===== config.mk =====
export PLATFORM = asap7
export DESIGN_NAME = edge_row_packer_flat
export DESIGN_NICKNAME = d
export VERILOG_FILES = /design/src/rtl/edge_row_packer_if.sv /design/src/rtl/edge_row_packer.sv /design/src/flat_wrapper.sv
export SDC_FILE = /design/constraint.sdc
export NUM_CORES = 1
export LEC_CHECK = 0
export BUFFER_PORTS_ARGS = -buffer_cell BUFx2_ASAP7_75t_R
export CAP_MARGIN = 20
export CORE_ASPECT_RATIO = 1.1
export CORE_MARGIN = 1.2
export CORE_UTILIZATION = 66
export CORNER = TC
export DETAILED_ROUTE_END_ITERATION = 10
export GPL_TIMING_DRIVEN = 0
export PLACE_DENSITY = 0.88
export SYNTH_ARGS = -nofsm -noshare
export SYNTH_HDL_FRONTEND = slang
export SYNTH_SLANG_ARGS = --single-unit

===== constraint.sdc =====
# times in ps, capacitances in fF
create_clock -name clk -period 490 [get_ports clk]
set_clock_uncertainty 10 [all_clocks]
set_input_delay 122.5 -clock clk [delete_from_list [all_inputs] [get_ports clk]]
set_output_delay 122.5 -clock clk [all_outputs]
set_load 5 [all_outputs]

===== src/rtl/edge_row_packer_if.sv =====
// Row-word interface of the edge row packer.
// Carries the serial edge stream into the packer and the packed row words out of it.
// master: the packer itself. slave: the surrounding logic that feeds edges and drains rows.
interface edge_row_packer_if #(
  parameter int unsigned ROW_W = 18,
  parameter int unsigned IDX_W = 5
);
  logic             edge_in;
  logic             edge_valid;
  logic [ROW_W-1:0] row_word;
  logic [IDX_W-1:0] row_idx;
  logic             row_valid;
  logic             row_ready;
  logic             frame_done;
  logic             overflow;

  modport master (
    input  edge_in,
    input  edge_valid,
    input  row_ready,
    output row_word,
    output row_idx,
    output row_valid,
    output frame_done,
    output overflow
  );

  modport slave (
    output edge_in,
    output edge_valid,
    output row_ready,
    input  row_word,
    input  row_idx,
    input  row_valid,
    input  frame_done,
    input  overflow
  );
endinterface


===== src/rtl/edge_row_packer.sv =====
// Edge row packer.
// Collects the serial 1-bit edge stream into one word per image row and tags each word
// with its row number. Words are queued in a small FIFO and handed out over a
// valid/ready handshake. Rows that find the FIFO full are dropped and flagged with a
// sticky overflow. A one-cycle frame_done pulse marks the last row of a frame leaving
// the block, whether it was handed out or dropped.
module edge_row_packer #(
  parameter int unsigned ROW_W      = 18,
  parameter int unsigned ROWS       = 18,
  parameter int unsigned FIFO_DEPTH = 4,   // must be a power of two, at least 2
  parameter int unsigned IDX_W      = 5
) (
  input  logic                clk,
  input  logic                reset,
  edge_row_packer_if.master   bus
);

  localparam int unsigned BitW = $clog2(ROW_W);
  localparam int unsigned PtrW = $clog2(FIFO_DEPTH);
  localparam int unsigned CntW = PtrW + 1;

  localparam logic [BitW-1:0]  LastBit  = BitW'(ROW_W - 1);
  localparam logic [IDX_W-1:0] LastRow  = IDX_W'(ROWS - 1);
  localparam logic [CntW-1:0]  FullCnt  = CntW'(FIFO_DEPTH);

  // Row assembly state
  logic [BitW-1:0]  bit_cnt;
  logic [IDX_W-1:0] row_cnt;
  logic [ROW_W-1:0] shreg;
  logic [ROW_W-1:0] shreg_next;

  // FIFO storage and bookkeeping
  logic [ROW_W-1:0] word_mem [FIFO_DEPTH];
  logic [IDX_W-1:0] idx_mem  [FIFO_DEPTH];
  logic [PtrW-1:0]  wr_ptr;
  logic [PtrW-1:0]  rd_ptr;
  logic [CntW-1:0]  count;

  logic overflow_q;
  logic frame_done_q;

  logic row_end;
  logic fifo_empty;
  logic fifo_full;
  logic push;
  logic pop;
  logic drop;

  // Current row contents with this cycle's bit merged in; this is what gets pushed.
  always_comb begin
    shreg_next = shreg;
    if (bus.edge_valid) begin
      shreg_next[bit_cnt] = bus.edge_in;
    end
  end

  assign row_end    = bus.edge_valid && (bit_cnt == LastBit);
  assign fifo_empty = (count == '0);
  assign fifo_full  = (count == FullCnt);
  assign pop        = !fifo_empty && bus.row_ready;
  // A full FIFO still accepts a word when the head leaves in the same cycle.
  assign push       = row_end && (!fifo_full || pop);
  assign drop       = row_end && !push;

  // Counters, shift register, FIFO and status flags.
  always_ff @(posedge clk) begin
    if (reset) begin
      bit_cnt      <= '0;
      row_cnt      <= '0;
      shreg        <= '0;
      wr_ptr       <= '0;
      rd_ptr       <= '0;
      count        <= '0;
      overflow_q   <= 1'b0;
      frame_done_q <= 1'b0;
    end else begin
      if (bus.edge_valid) begin
        if (row_end) begin
          bit_cnt <= '0;
          shreg   <= '0;
          // Row index advances even for a dropped row so later indices stay correct.
          row_cnt <= (row_cnt == LastRow) ? '0 : row_cnt + 1'b1;
        end else begin
          bit_cnt <= bit_cnt + 1'b1;
          shreg   <= shreg_next;
        end
      end

      if (push) begin
        word_mem[wr_ptr] <= shreg_next;
        idx_mem[wr_ptr]  <= row_cnt;
        wr_ptr           <= wr_ptr + 1'b1;
      end

      if (pop) begin
        rd_ptr <= rd_ptr + 1'b1;
      end

      unique case ({push, pop})
        2'b10:   count <= count + 1'b1;
        2'b01:   count <= count - 1'b1;
        default: count <= count;
      endcase

      if (drop) begin
        overflow_q <= 1'b1;
      end

      frame_done_q <= (pop && (idx_mem[rd_ptr] == LastRow)) ||
                      (drop && (row_cnt == LastRow));
    end
  end

  // Head of the FIFO is shown only while valid so idle outputs read as zero.
  assign bus.row_valid  = !fifo_empty;
  assign bus.row_word   = fifo_empty ? '0 : word_mem[rd_ptr];
  assign bus.row_idx    = fifo_empty ? '0 : idx_mem[rd_ptr];
  assign bus.frame_done = frame_done_q;
  assign bus.overflow   = overflow_q;

endmodule


===== src/flat_wrapper.sv =====
// flat-port wrapper written by rule: the top's interface ports become plain ports
module edge_row_packer_flat 
#(
  parameter int unsigned ROW_W      = 18,
  parameter int unsigned ROWS       = 18,
  parameter int unsigned FIFO_DEPTH = 4,                                        
  parameter int unsigned IDX_W      = 5
)
  (clk, reset, bus_edge_in, bus_edge_valid, bus_row_ready, bus_row_word, bus_row_idx, bus_row_valid, bus_frame_done, bus_overflow);
  edge_row_packer_if #(.ROW_W(ROW_W), .IDX_W(IDX_W)) bus_i ();
  input  logic clk;
  input  logic reset;
  input wire logic [$bits(bus_i.edge_in)-1:0] bus_edge_in;
  input wire logic [$bits(bus_i.edge_valid)-1:0] bus_edge_valid;
  input wire logic [$bits(bus_i.row_ready)-1:0] bus_row_ready;
  output wire logic [$bits(bus_i.row_word)-1:0] bus_row_word;
  output wire logic [$bits(bus_i.row_idx)-1:0] bus_row_idx;
  output wire logic [$bits(bus_i.row_valid)-1:0] bus_row_valid;
  output wire logic [$bits(bus_i.frame_done)-1:0] bus_frame_done;
  output wire logic [$bits(bus_i.overflow)-1:0] bus_overflow;
  assign bus_i.edge_in = bus_edge_in;
  assign bus_i.edge_valid = bus_edge_valid;
  assign bus_i.row_ready = bus_row_ready;
  assign bus_row_word = bus_i.row_word;
  assign bus_row_idx = bus_i.row_idx;
  assign bus_row_valid = bus_i.row_valid;
  assign bus_frame_done = bus_i.frame_done;
  assign bus_overflow = bus_i.overflow;
  edge_row_packer #(.ROW_W(ROW_W), .ROWS(ROWS), .FIFO_DEPTH(FIFO_DEPTH), .IDX_W(IDX_W)) u_core (.clk(clk), .reset(reset), .bus(bus_i));
endmodule

* After elaboration in Yosys (flattened, before gate mapping)
Memories as Yosys holds them, arrays and structs flattened. A register that Yosys moved wholly into a read port is not among the register bits. Index checks and enable logic that the tools add are counted.
Word-level totals: flip-flop bits (word level) 37, RAM bits 92, bits of input ports 5, output and inout port bits 26, logic and storage cells 56, memories 2
Memory list:
- u_core.word_mem | words 4, width 18, read ports 1, clocked after Yosys merged registers in 1, write ports 1, line edge_row_packer.sv:33 | logic [ROW_W-1:0] word_mem [FIFO_DEPTH];
- u_core.idx_mem | words 4, width 5, read ports 1, clocked after Yosys merged registers in 1, write ports 1, line edge_row_packer.sv:34 | logic [IDX_W-1:0] idx_mem [FIFO_DEPTH];
Cells by class: add/subtract/negate cells 6, order comparisons 2, eq/ne operators 6, mux-type cells 17, reductions and logical operators 15
Operator list (number):
- 18-bit two-way mux | 3
- 18-bit bitwise mux | 1
- 5-bit equality test, second input constant | 3
- 5-bit two-way mux | 3
- 5-bit by 1-bit adder with 5-bit output, second input constant | 2
- 2-bit two-way mux | 4
- 1-bit logical AND | 7
- 5-bit by 6-bit < comparator with 1-bit output, second input constant | 1
- 3-bit one-hot mux with 2 select lines | 1
- 1-bit demux with 5-bit select | 1
- 5-bit by 1-bit >= comparator with 1-bit output, second input constant | 1
- 2-bit by 1-bit adder with 2-bit output, second input constant | 2
- 1-bit two-way mux | 4
- 3-bit by 1-bit adder with 3-bit output, second input constant | 1
- 3-bit equality test, second input constant | 1
- 1-bit zero test | 3
- 3-bit zero test | 1
- 3-bit by 1-bit subtractor with 3-bit output, second input constant | 1
- 2-bit by 1-bit equality test with 1-bit output, second input constant | 1
- 2-bit equality test, second input constant | 1
- 1-bit logical OR | 2
- 2-bit AND reduction | 1
- 2-bit nonzero test | 1

* Logic depth before layout (Yosys ltp)
Gate-level depths: netlist of the first run.
word-level depth 9, depth in mapped cells 9, gate-level depth less buffers 6

* Worst setup path before layout of the first run
Ideal clock, no wire load.
kind input -> register, start input bus_edge_valid, end memory u_core.word_mem[3][4], setup time 18.2 ps, arrival time 355.9 ps, required time 461.8 ps, path slack 105.9 ps, cell stages on the path 9, path buffers 4, cell sequence BUFx6f -> INVx5 -> OR5x1 -> BUFx6f -> OR5x1 -> BUFx6f -> BUFx12f -> NAND2x1 -> OA21x2
On the way: cells in the longest elaborated chain, start to end 5, elaborated cells between the ends (all ways) 6, classes of those cells mux: 4; reduce/logical: 2
RTL lines:
- from (decl) | line flat_wrapper.sv:14 | input wire logic [$bits(bus_i.edge_valid)-1:0] bus_edge_valid;
- 1-bit logical AND | line edge_row_packer.sv:57 | assign row_end = bus.edge_valid && (bit_cnt == LastBit);
- 1-bit logical AND | line edge_row_packer.sv:62 | assign push = row_end && (!fifo_full || pop);
- 1-bit two-way mux | line edge_row_packer.sv:89 | if (push) begin
- 1-bit two-way mux | line edge_row_packer.sv:67 | if (reset) begin
- 1-bit two-way mux (implied by the code) | line edge_row_packer.sv:90 | word_mem[wr_ptr] <= shreg_next;
- to (decl) | line edge_row_packer.sv:33
Parallel ways exist; a longest one is shown, timed or not.

* Final worst setup path of the first run
start register u_core.count[0], end output bus_row_word[15]
On the way: cells in the longest elaborated chain, start to end 2
RTL lines:
- from (decl) | line edge_row_packer.sv:37 | logic [CntW-1:0] count;
- from (signal assigned) | line edge_row_packer.sv:100 | 2'b10: count <= count + 1'b1;
- from (signal assigned) | line edge_row_packer.sv:101 | 2'b01: count <= count - 1'b1;
- from (signal assigned) | line edge_row_packer.sv:102 | default: count <= count;
- 3-bit zero test | line edge_row_packer.sv:58 | assign fifo_empty = (count == '0);
- 18-bit two-way mux | line edge_row_packer.sv:116 | assign bus.row_word = fifo_empty ? '0 : word_mem[rd_ptr];
- to (decl) | line flat_wrapper.sv:16 | output wire logic [$bits(bus_i.row_word)-1:0] bus_row_word;
Every way passes these cells.

==> impl_metrics.ini, run 1 <==
[clock_network]
cts.clk_slew.worst_paths_ps = 15
cts_max_level = 4
root_buffer = BUFx4_ASAP7_75t_R
cts_tree = built
clock_latency_at_the_later_pin_of_the_worst_skew_pair_ps = 85
clock_sinks = 131
ctsLongestPathBuffers = 2
cts_buf_count = 17
cts_hold_buf = 0

[die]
core-area_sq_um = 137.1
floorplan.initialDensity_pct = 68.19
floorplan.die.width_um = 13.75
total_number_of_placement_rows = 45
design.portCount = 31
die_span_y_um = 14.88
fp.dieArea_sq_um = 204.6

[logic_synthesis]
synth_sequential_area_ratio_pct = 40.85
synth_async_sr_flop_share_pct = 0
postSynthAreaPerCell_sq_um = 0.1255
syn_std_cell_area_sq_um = 93.50
synth.largest_area_cell = DFFHQNx1_ASAP7_75t_R
number_of_distinct_library_cells_after_synthesis = 28
synth.area.top_cells = DFFHQNx1_ASAP7_75t_R, NAND2x1_ASAP7_75t_R, OA21x2_ASAP7_75t_R
most_instantiated_flip_flop_cell_in_the_synthesis_netlist = DFFHQNx1_ASAP7_75t_R
synth.net_count = 750
netlist_instances = 745
yosys_warnings = 1
number_of_synthesized_register_bits = 131
synth_top_area_share_pct = 40.85

[pwr]
power-per-cell-area_nw_per_um2 = 7628
leakagePower_nw = 110.7
ir_drop_mv = 5.927

[cells_and_area]
drive_above_1_share_pct = 39.38
final_cell_mix = NAND2x1_ASAP7_75t_R, DFFHQNx1_ASAP7_75t_R, OA21x2_ASAP7_75t_R
areaGrowthSynthToFinish_pct = 11.74
finalCoreUtilization_pct = 76.19
most_common_cell_after_layout_fill_and_taps_aside = NAND2x1_ASAP7_75t_R
design_area_sq_um = 104.5
fin_nets = 797
antenna_cells_inserted = 0
final.fill_count = 673

[timing]
setup_viol = 0
timing_max_transition_violations_final = 0
max_slew.worst_pin.slew_ps = 70.24
timing_hold_violations_final = 0
min_period_over_period_pct = 97.75
setup_total_negative_slack_ps = 0
period_minus_slack_ps = 479.0
rsz0062_at_grt = no
hold-worst-slack_ps = 55.02
timing.slew.headroom_pct = 78.05
fmaxAchievable_mhz = 2088

[detailed_routing]
num_vias = 6866
detail_route.wirelength_mm = 1.876
drt_pass1_iterations = 4
detail_route.drc_violations = 0
route.detailed.vias_per_inst = 7.672
iter_0_drt_violations = 163
antenna_violating_nets_post_route = 0
routed_wire_length_per_instance_um = 2.096

[critical_path]
critical_path_arrival_ps = 346
crit_type = reg -> out
end_kind = output port
setup.worst_path.start_class = flip-flop
worst_path_largest_cell_delay_ps = 50
largest_driver_fanout_on_the_critical_path = 10
critical-path-top-cell-by-count = BUFx2_ASAP7_75t_R
cp_data_required_time_ps = 358
critical_path_cell_sequence = BUFx2 -> AND3x1 -> INVx1 -> BUFx2 -> OA21x2 -> BUFx2
crit_path_top_delay_cell = AND3x1_ASAP7_75t_R

[global_routing]
groute.usage.overall_pct = 11.18
grt_start_max_net_pins = 20
leftover_overflow_at_the_end_of_global_routing = 0
number_of_global_route_vias_before_repair = 6256
grt_first_pass_wirelength_mm = 3.021

[placement]
place.port_buffers = 29
place_congestion = 0.5692
postPlaceCellArea_sq_um = 98.24
place.detailed.hpwl_mm = 1.343

[run]
maximum_capacitance_violations = 0

[outcome]
outcome = completed

[hold_path]
min-delay-path-class = reg -> reg
-- per-stage QoR --
stage,cells,setup WS (ps),power (mW)
4_1_cts,895,6.165,0.7974
2_1_floorplan,745,105.9,0.4094
3_5_place_dp,864,64.08,0.4279
5_1_grt,895,1.910,0.8105
3_3_place_gp,864,67.87,0.4269
6_report,895,11.02,0.7970
-- state kept, by name, summed over array words and instances (netlist names), named ones only --
signal                 flops
u_core.row_cnt             5
u_core.count               3
u_core.bus.frame_done      1
u_core.bus.overflow        1
u_core.idx_mem            20
u_core.bit_cnt             5
u_core.rd_ptr              2
u_core.word_mem           72
u_core.shreg              18
u_core.wr_ptr              2
-- report_power, final --
| group | internal, mW | leakage [nW] | switching, mW |
|---|---|---|---|
| registers | 0.323 | 28.5 | 0.00483 |
| logic | 0.0417 | 73.2 | 0.0500 |
| clock network | 0.251 | 9.04 | 0.126 |
| total | 0.616 | 111 | 0.181 |
-- worst paths after layout --
kind              slack (ps)                     end               from  depth (start not counted)
setup / recovery          11        bus_row_word[15]    u_core.count[0]                          6
hold reg to reg           55        u_core.shreg[17]   u_core.shreg[17]                          2
setup reg to reg         135  u_core.word_mem[0][17]  u_core.bit_cnt[2]                          7
hold / removal            55        u_core.shreg[17]   u_core.shreg[17]                          2
-- worst max-delay path, delay by kind of cell, from the launching register on --
kind | cells | cell delay (ps)
flops | 1 | 49
compound gates | 1 | 27
buf+inv | 4 | 135
simple gates | 1 | 50
-- timing repair --
item,CTS,global route
hold endpoints to repair,0,0
resized for setup,7,1
setup buffers,0,0
setup endpoints to repair,18,10
-- Yosys cell counts, types with 9 or more instances --
| master | count |
|---|---|
| AND2x2_ASAP7_75t_R | 24 |
| AND3x1_ASAP7_75t_R | 31 |
| AO21x1_ASAP7_75t_R | 24 |
| AOI21x1_ASAP7_75t_R | 11 |
| BUFx2_ASAP7_75t_R | 43 |
| DFFHQNx1_ASAP7_75t_R | 131 |
| INVx1_ASAP7_75t_R | 76 |
| NAND2x1_ASAP7_75t_R | 144 |
| NOR2x1_ASAP7_75t_R | 12 |
| OA211x2_ASAP7_75t_R | 44 |
| OA21x2_ASAP7_75t_R | 118 |
| OR2x2_ASAP7_75t_R | 10 |
| OR3x1_ASAP7_75t_R | 16 |
| OR5x1_ASAP7_75t_R | 9 |
-- metal layers --
metal,vias up,routed length (um),global-route usage [%]
M6,0,0,0
M4,57,211,2.787
M2,3726,678,25.23
M1,2594,-,-
M7,-,0,0
M3,489,947,23.42
M5,0,40,2.577
-- logic make-up (layout without fill, tap and decap cells) --
logic type	after synthesis	after routing	synth area share (%)
AOI/OAI and AO/OA	207	207	23.31
xor gates and xnor gates	5	5	0.8576
buffers and inverters	131	191	8.608
DFF	131	131	40.85
and+or+nand+nor	271	271	26.37
-- cell type report --
class                   instances  area [sq um]  share of cell area, %
repair buffers                 29         2.114                  2.023
flip-flops and latches        131         38.20                  36.56
multi-input cells             483         47.25                  45.23
plain buffers                  53         4.680                  4.479
clock inverters                 2        0.1458                 0.1395
clock buffers                  30         6.022                  5.763
well taps                      90         2.624                  2.512
inverters                      77         3.441                  3.293
(Power assumes the default switching activity.)
==> inputs of run 2 (changes only) <==
==> constraint.sdc (replaced) <==
# times in ps, capacitances in fF
create_clock -name clk -period 490 [get_ports clk]
set_clock_uncertainty 10 [all_clocks]
set_input_delay 73.5 -clock clk [delete_from_list [all_inputs] [get_ports clk]]
set_output_delay 73.5 -clock clk [all_outputs]
set_load 5 [all_outputs]
==> run 2 against run 1 <==
- global-route usage about the same
- clock power about the same
- sequential power about the same
- power about the same
- setup slack better by 9.3 ps
- design area about the same
- combinational power about the same
- critical endpoint unchanged
- largest power group unchanged
==> impl_metrics.ini, run 2 (synthesis gave the netlist of run 1 again) <==
[outcome]
outcome = completed

[cells_and_area]
design_area_sq_um = 104.4
drive_above_1_share_pct = 39.33
final_cell_mix = NAND2x1_ASAP7_75t_R, DFFHQNx1_ASAP7_75t_R, OA21x2_ASAP7_75t_R
reg.largest.list = u_core.word_mem x72, u_core.idx_mem x20, u_core.shreg x18
fin_nets = 798
area_of_all_sequential_standard_cells_sq_um = 38.20
largest_reg_flops = 72
most_common_cell_after_layout_fill_and_taps_aside = NAND2x1_ASAP7_75t_R
antenna_cells_inserted = 0
registers.top_by_ff_count = u_core.word_mem
areaGrowthSynthToFinish_pct = 11.66
final.fill_count = 675
area_taken_by_multi_input_logic_gates_sq_um = 47.25

[timing]
fmaxAchievable_mhz = 2129
rsz0062_at_grt = no
hold-worst-slack_ps = 27.93
post-route-worst-setup-slack_ps = 20.33
period_minus_slack_ps = 469.7
timing.slew.headroom_pct = 78.15
timing_hold_violations_final = 0
setup_viol = 0
timing_max_transition_violations_final = 0
setup_total_negative_slack_ps = 0
min_period_over_period_pct = 95.85
max_slew.worst_pin.slew_ps = 69.92

[hold_path]
min-delay-path-class = in -> reg
hold_depth = 3

[placement]
place.port_buffers = 29
dpl_worst_slack_ps = 113.1
place_congestion = 0.5692
postPlaceCellArea_sq_um = 98.24
place.detailed.hpwl_mm = 1.343

[clock_network]
cts_tree = built
cts_hold_buf = 0
clock_sinks = 131
clock_latency_at_the_later_pin_of_the_worst_skew_pair_ps = 85
cts.clk_slew.worst_paths_ps = 15
cts_max_level = 4
cts-resized-gates = 0
root_buffer = BUFx4_ASAP7_75t_R
ctsLongestPathBuffers = 2
cts_buf_count = 17
postCtsSetupRepairBufs = 0

[critical_path]
worstRegToRegCells = 7
cp_data_required_time_ps = 407
crit_type = reg -> out
end_kind = output port
setup.worst_path.start_class = flip-flop
critical_path_arrival_ps = 386
largest_driver_fanout_on_the_critical_path = 10

[detailed_routing]
num_vias = 6859
detail_route.drc_violations = 0
routed_wire_length_per_instance_um = 2.090
detail_route.wirelength_mm = 1.873
iter_0_drt_violations = 153
route.detailed.vias_per_inst = 7.655
drt_pass1_iterations = 3
antenna_violating_nets_post_route = 0

[global_routing]
grt_first_pass_wirelength_mm = 3.017
leftover_overflow_at_the_end_of_global_routing = 0
grt_start_max_net_pins = 17
number_of_global_route_vias_before_repair = 6271
groute.usage.overall_pct = 11.17

[die]
design.portCount = 31
floorplan.initialDensity_pct = 68.19
core-area_sq_um = 137.1
die_span_y_um = 14.88
floorplan.die.width_um = 13.75
fp.dieArea_sq_um = 204.6
total_number_of_placement_rows = 45

[pwr]
leakagePower_nw = 110.3
ir_drop_mv = 5.938
power_uw = 796.8
power-per-cell-area_nw_per_um2 = 7632

[run]
maximum_capacitance_violations = 0
[run 2: cell count changes in the layout (fill, tap and decap cells not counted), sizes merged]
cell / previous run / this run
BUF: 112 / 113
[run 2: critical path: stages (launching register included)]
cell                  delay, ps
DFFHQNx1_ASAP7_75t_R         57
BUFx2_ASAP7_75t_R            44
BUFx2_ASAP7_75t_R            43
BUFx2_ASAP7_75t_R            49
NAND2x1_ASAP7_75t_R          14
OA211x2_ASAP7_75t_R          38
OA21x2_ASAP7_75t_R           26
BUFx2_ASAP7_75t_R            27
[run 2: area by class of cell]
type,count,area share (%)
multi-input cells,483,45.26
flip-flops and latches,131,36.59
clock inverters,2,0.1396
repair buffers,29,2.025
inverters,77,3.282
well taps,90,2.514
plain buffers,54,4.427
clock buffers,30,5.767
[run 2: worst paths after layout]
check,slack [ps],from,endpoint
max,20,flip-flop,bus_row_word[15]
min,28,reset,u_core.shreg[13]
max reg2reg,135,u_core.bit_cnt[2],u_core.word_mem[0][17]
min reg2reg,55,u_core.shreg[17],u_core.shreg[17]
[run 2: stage by stage]
stage / util [%] / std cells
CTS: 76.14 / 896
floorplan: - / 745
global placement: 71.64 / 864
detailed placement: 71.64 / 864
finish: 76.14 / 896
global route: 76.14 / 896
[run 2: layer usage]
layer  routed length [um]  vias up  GRT usage [%]
M6                      0        0              0
M7                      0        -              0
M1                      -     2596              -
M3                    947      501          23.20
M5                     39        0          2.577
M4                    221       51          2.882
M2                    664     3711          25.32
[run 2: where the power goes]
part           leakage [nW]  internal, mW  switching [mW]  total [mW]
combinational          72.8        0.0416          0.0500      0.0917
sequential             28.5         0.323         0.00478       0.328
clock                  9.04         0.251           0.126       0.377
==> inputs of run 3 (changes only) <==
--- a/config.mk
+++ b/config.mk
@@ -14,6 +14,7 @@
 export DETAILED_ROUTE_END_ITERATION = 10
 export GPL_TIMING_DRIVEN = 0
 export PLACE_DENSITY = 0.88
+export RECOVER_POWER = 50
 export SYNTH_ARGS = -nofsm -noshare
 export SYNTH_HDL_FRONTEND = slang
 export SYNTH_SLANG_ARGS = --single-unit
==> run 3 against run 2 <==
- setup slack got worse by 0.061 ps
- first-iteration DRC count increased by 4.6%
- count of clock-buffer cells in the layout unchanged
- utilization decreased by 0.27 points
- flip-flop and latch count unchanged
- largest cell class unchanged
- register-to-register slack got worse by 43 ps
- critical endpoint unchanged
- critical path depth unchanged
==> impl_metrics.ini, run 3 (synthesis gave the netlist of run 1 again) <==
[critical_path]
critical_path_arrival_ps = 386
crit_type = reg -> out
critical_path.reg2reg.endpoint = u_core.word_mem[3][16]
largest_driver_fanout_on_the_critical_path = 10
r2r_setup_slack_ps = 92
setup.worst_path.start_class = flip-flop
endpoint = bus_row_word[15]
end_kind = output port
reg2reg_from = u_core.bit_cnt[2]
worstRegToRegCells = 8
cp_data_required_time_ps = 407

[detailed_routing]
detail_route_m3_wl_um = 944
detail_route.wirelength_mm = 1.875
antenna_violating_nets_post_route = 0
routed_wire_length_per_instance_um = 2.093
detailroute.wirelength.m4_um = 214
iter_0_drt_violations = 160
detail_route.drc_violations = 0
m2Wirelength_um = 678
route.detailed.vias_per_inst = 7.683
drt_pass1_iterations = 4
num_vias = 6884

[die]
total_number_of_placement_rows = 45
die_span_y_um = 14.88
design.portCount = 31
fp.dieArea_sq_um = 204.6
floorplan.initialDensity_pct = 68.19
floorplan.die.width_um = 13.75
core-area_sq_um = 137.1

[clock_network]
cts-resized-gates = 0
postCtsSetupRepairBufs = 0
clock_latency_at_the_later_pin_of_the_worst_skew_pair_ps = 85
root_buffer = BUFx4_ASAP7_75t_R
clock_sinks = 131
cts_tree = built
cts_max_level = 4
cts_buf_count = 17
ctsLongestPathBuffers = 2
cts.clk_slew.worst_paths_ps = 15
cts_hold_buf = 0

[cells_and_area]
largest_reg_flops = 72
final_cell_mix = NAND2x1_ASAP7_75t_R, DFFHQNx1_ASAP7_75t_R, OA21x2_ASAP7_75t_R
design_area_sq_um = 104.0
registers.top_by_ff_count = u_core.word_mem
areaGrowthSynthToFinish_pct = 11.27
drive_above_1_share_pct = 39.33
antenna_cells_inserted = 0
reg.largest.list = u_core.word_mem x72, u_core.idx_mem x20, u_core.shreg x18
final.fill_count = 680
finalCoreUtilization_pct = 75.87
most_common_cell_after_layout_fill_and_taps_aside = NAND2x1_ASAP7_75t_R
fin_nets = 798

[timing]
setup_total_negative_slack_ps = 0
post-route-worst-setup-slack_ps = 20.26
timing_hold_violations_final = 0
rsz0062_at_grt = no
fmaxAchievable_mhz = 2129
timing.slew.headroom_pct = 78.05
setup_viol = 0
period_minus_slack_ps = 469.7
timing_max_transition_violations_final = 0
max_slew.worst_pin.slew_ps = 70.23
min_period_over_period_pct = 95.86

[pwr]
leakagePower_nw = 108.9
power-per-cell-area_nw_per_um2 = 7658
power_uw = 796.7
ir_drop_mv = 6.012

[global_routing]
groute.usage.overall_pct = 11.17
grt_first_pass_wirelength_mm = 3.017
leftover_overflow_at_the_end_of_global_routing = 0
use_m2_pct = 25.32
grt-busiest-layer = M2
gr-usage-m3_pct = 23.20
global_route.usage.m4_pct = 2.882
grt_start_max_net_pins = 17
number_of_global_route_vias_before_repair = 6271

[run]
maximum_capacitance_violations = 0

[placement]
dpl_worst_slack_ps = 113.1
place_congestion = 0.5692
postPlaceCellArea_sq_um = 98.24
place.port_buffers = 29
place.detailed.hpwl_mm = 1.343

[outcome]
outcome = completed

[hold_path]
min-delay-path-class = in -> reg
==> run 3: area by class of cell <==
| type | count | area (sq um) | share of cell area, % |
|---|---|---|---|
| inverter | 77 | 3.426 | 3.293 |
| timing repair buffer | 29 | 2.114 | 2.032 |
| clock buffer | 30 | 6.022 | 5.788 |
| buffer | 54 | 4.257 | 4.092 |
| sequential | 131 | 38.20 | 36.72 |
| multi-input combinational | 483 | 47.25 | 45.42 |
| clock inverter | 2 | 0.1458 | 0.1401 |
| tap | 90 | 2.624 | 2.522 |
==> run 3: how the worst min path moves through the flow <==
stage	startpoint	end	cells after the start
after global routing	reset	u_core.shreg[13]	3
after detailed placement	u_core.shreg[17]	u_core.shreg[17]	2
after global placement	u_core.shreg[17]	u_core.shreg[17]	2
after floorplan	u_core.shreg[17]	u_core.shreg[17]	2
after CTS	reset	u_core.shreg[13]	3
final	reset	u_core.shreg[13]	3
==> run 3: critical path: stages (launching register included) <==
cell	delay, ps
DFFHQNx1_ASAP7_75t_R	57
BUFx2_ASAP7_75t_R	44
BUFx2_ASAP7_75t_R	43
BUFx2_ASAP7_75t_R	49
NAND2x1_ASAP7_75t_R	14
OA211x2_ASAP7_75t_R	38
OA21x2_ASAP7_75t_R	25
BUFx2_ASAP7_75t_R	27
==> run 3: report_power, final <==
part / total, mW / switching, mW / internal (mW)
Sequential: 0.328 / 0.00478 / 0.323
Combinational: 0.0916 / 0.0499 / 0.0416
Clock: 0.377 / 0.126 / 0.251
==> run 3: stage by stage <==
stage,hold slack [ps],instances
after floorplan,51.14,745
after global placement,52.62,864
after detailed placement,53.93,864
after CTS,25.64,896
after global routing,22.96,896
final,27.09,896
==> run 3: layer usage <==
layer | vias to the layer above | share of wire [%]
M4 | 54 | 11
M5 | 0 | 2.0
M6 | 0 | 0
M7 | - | 0
M1 | 2596 | -
M3 | 511 | 50
M2 | 3723 | 36
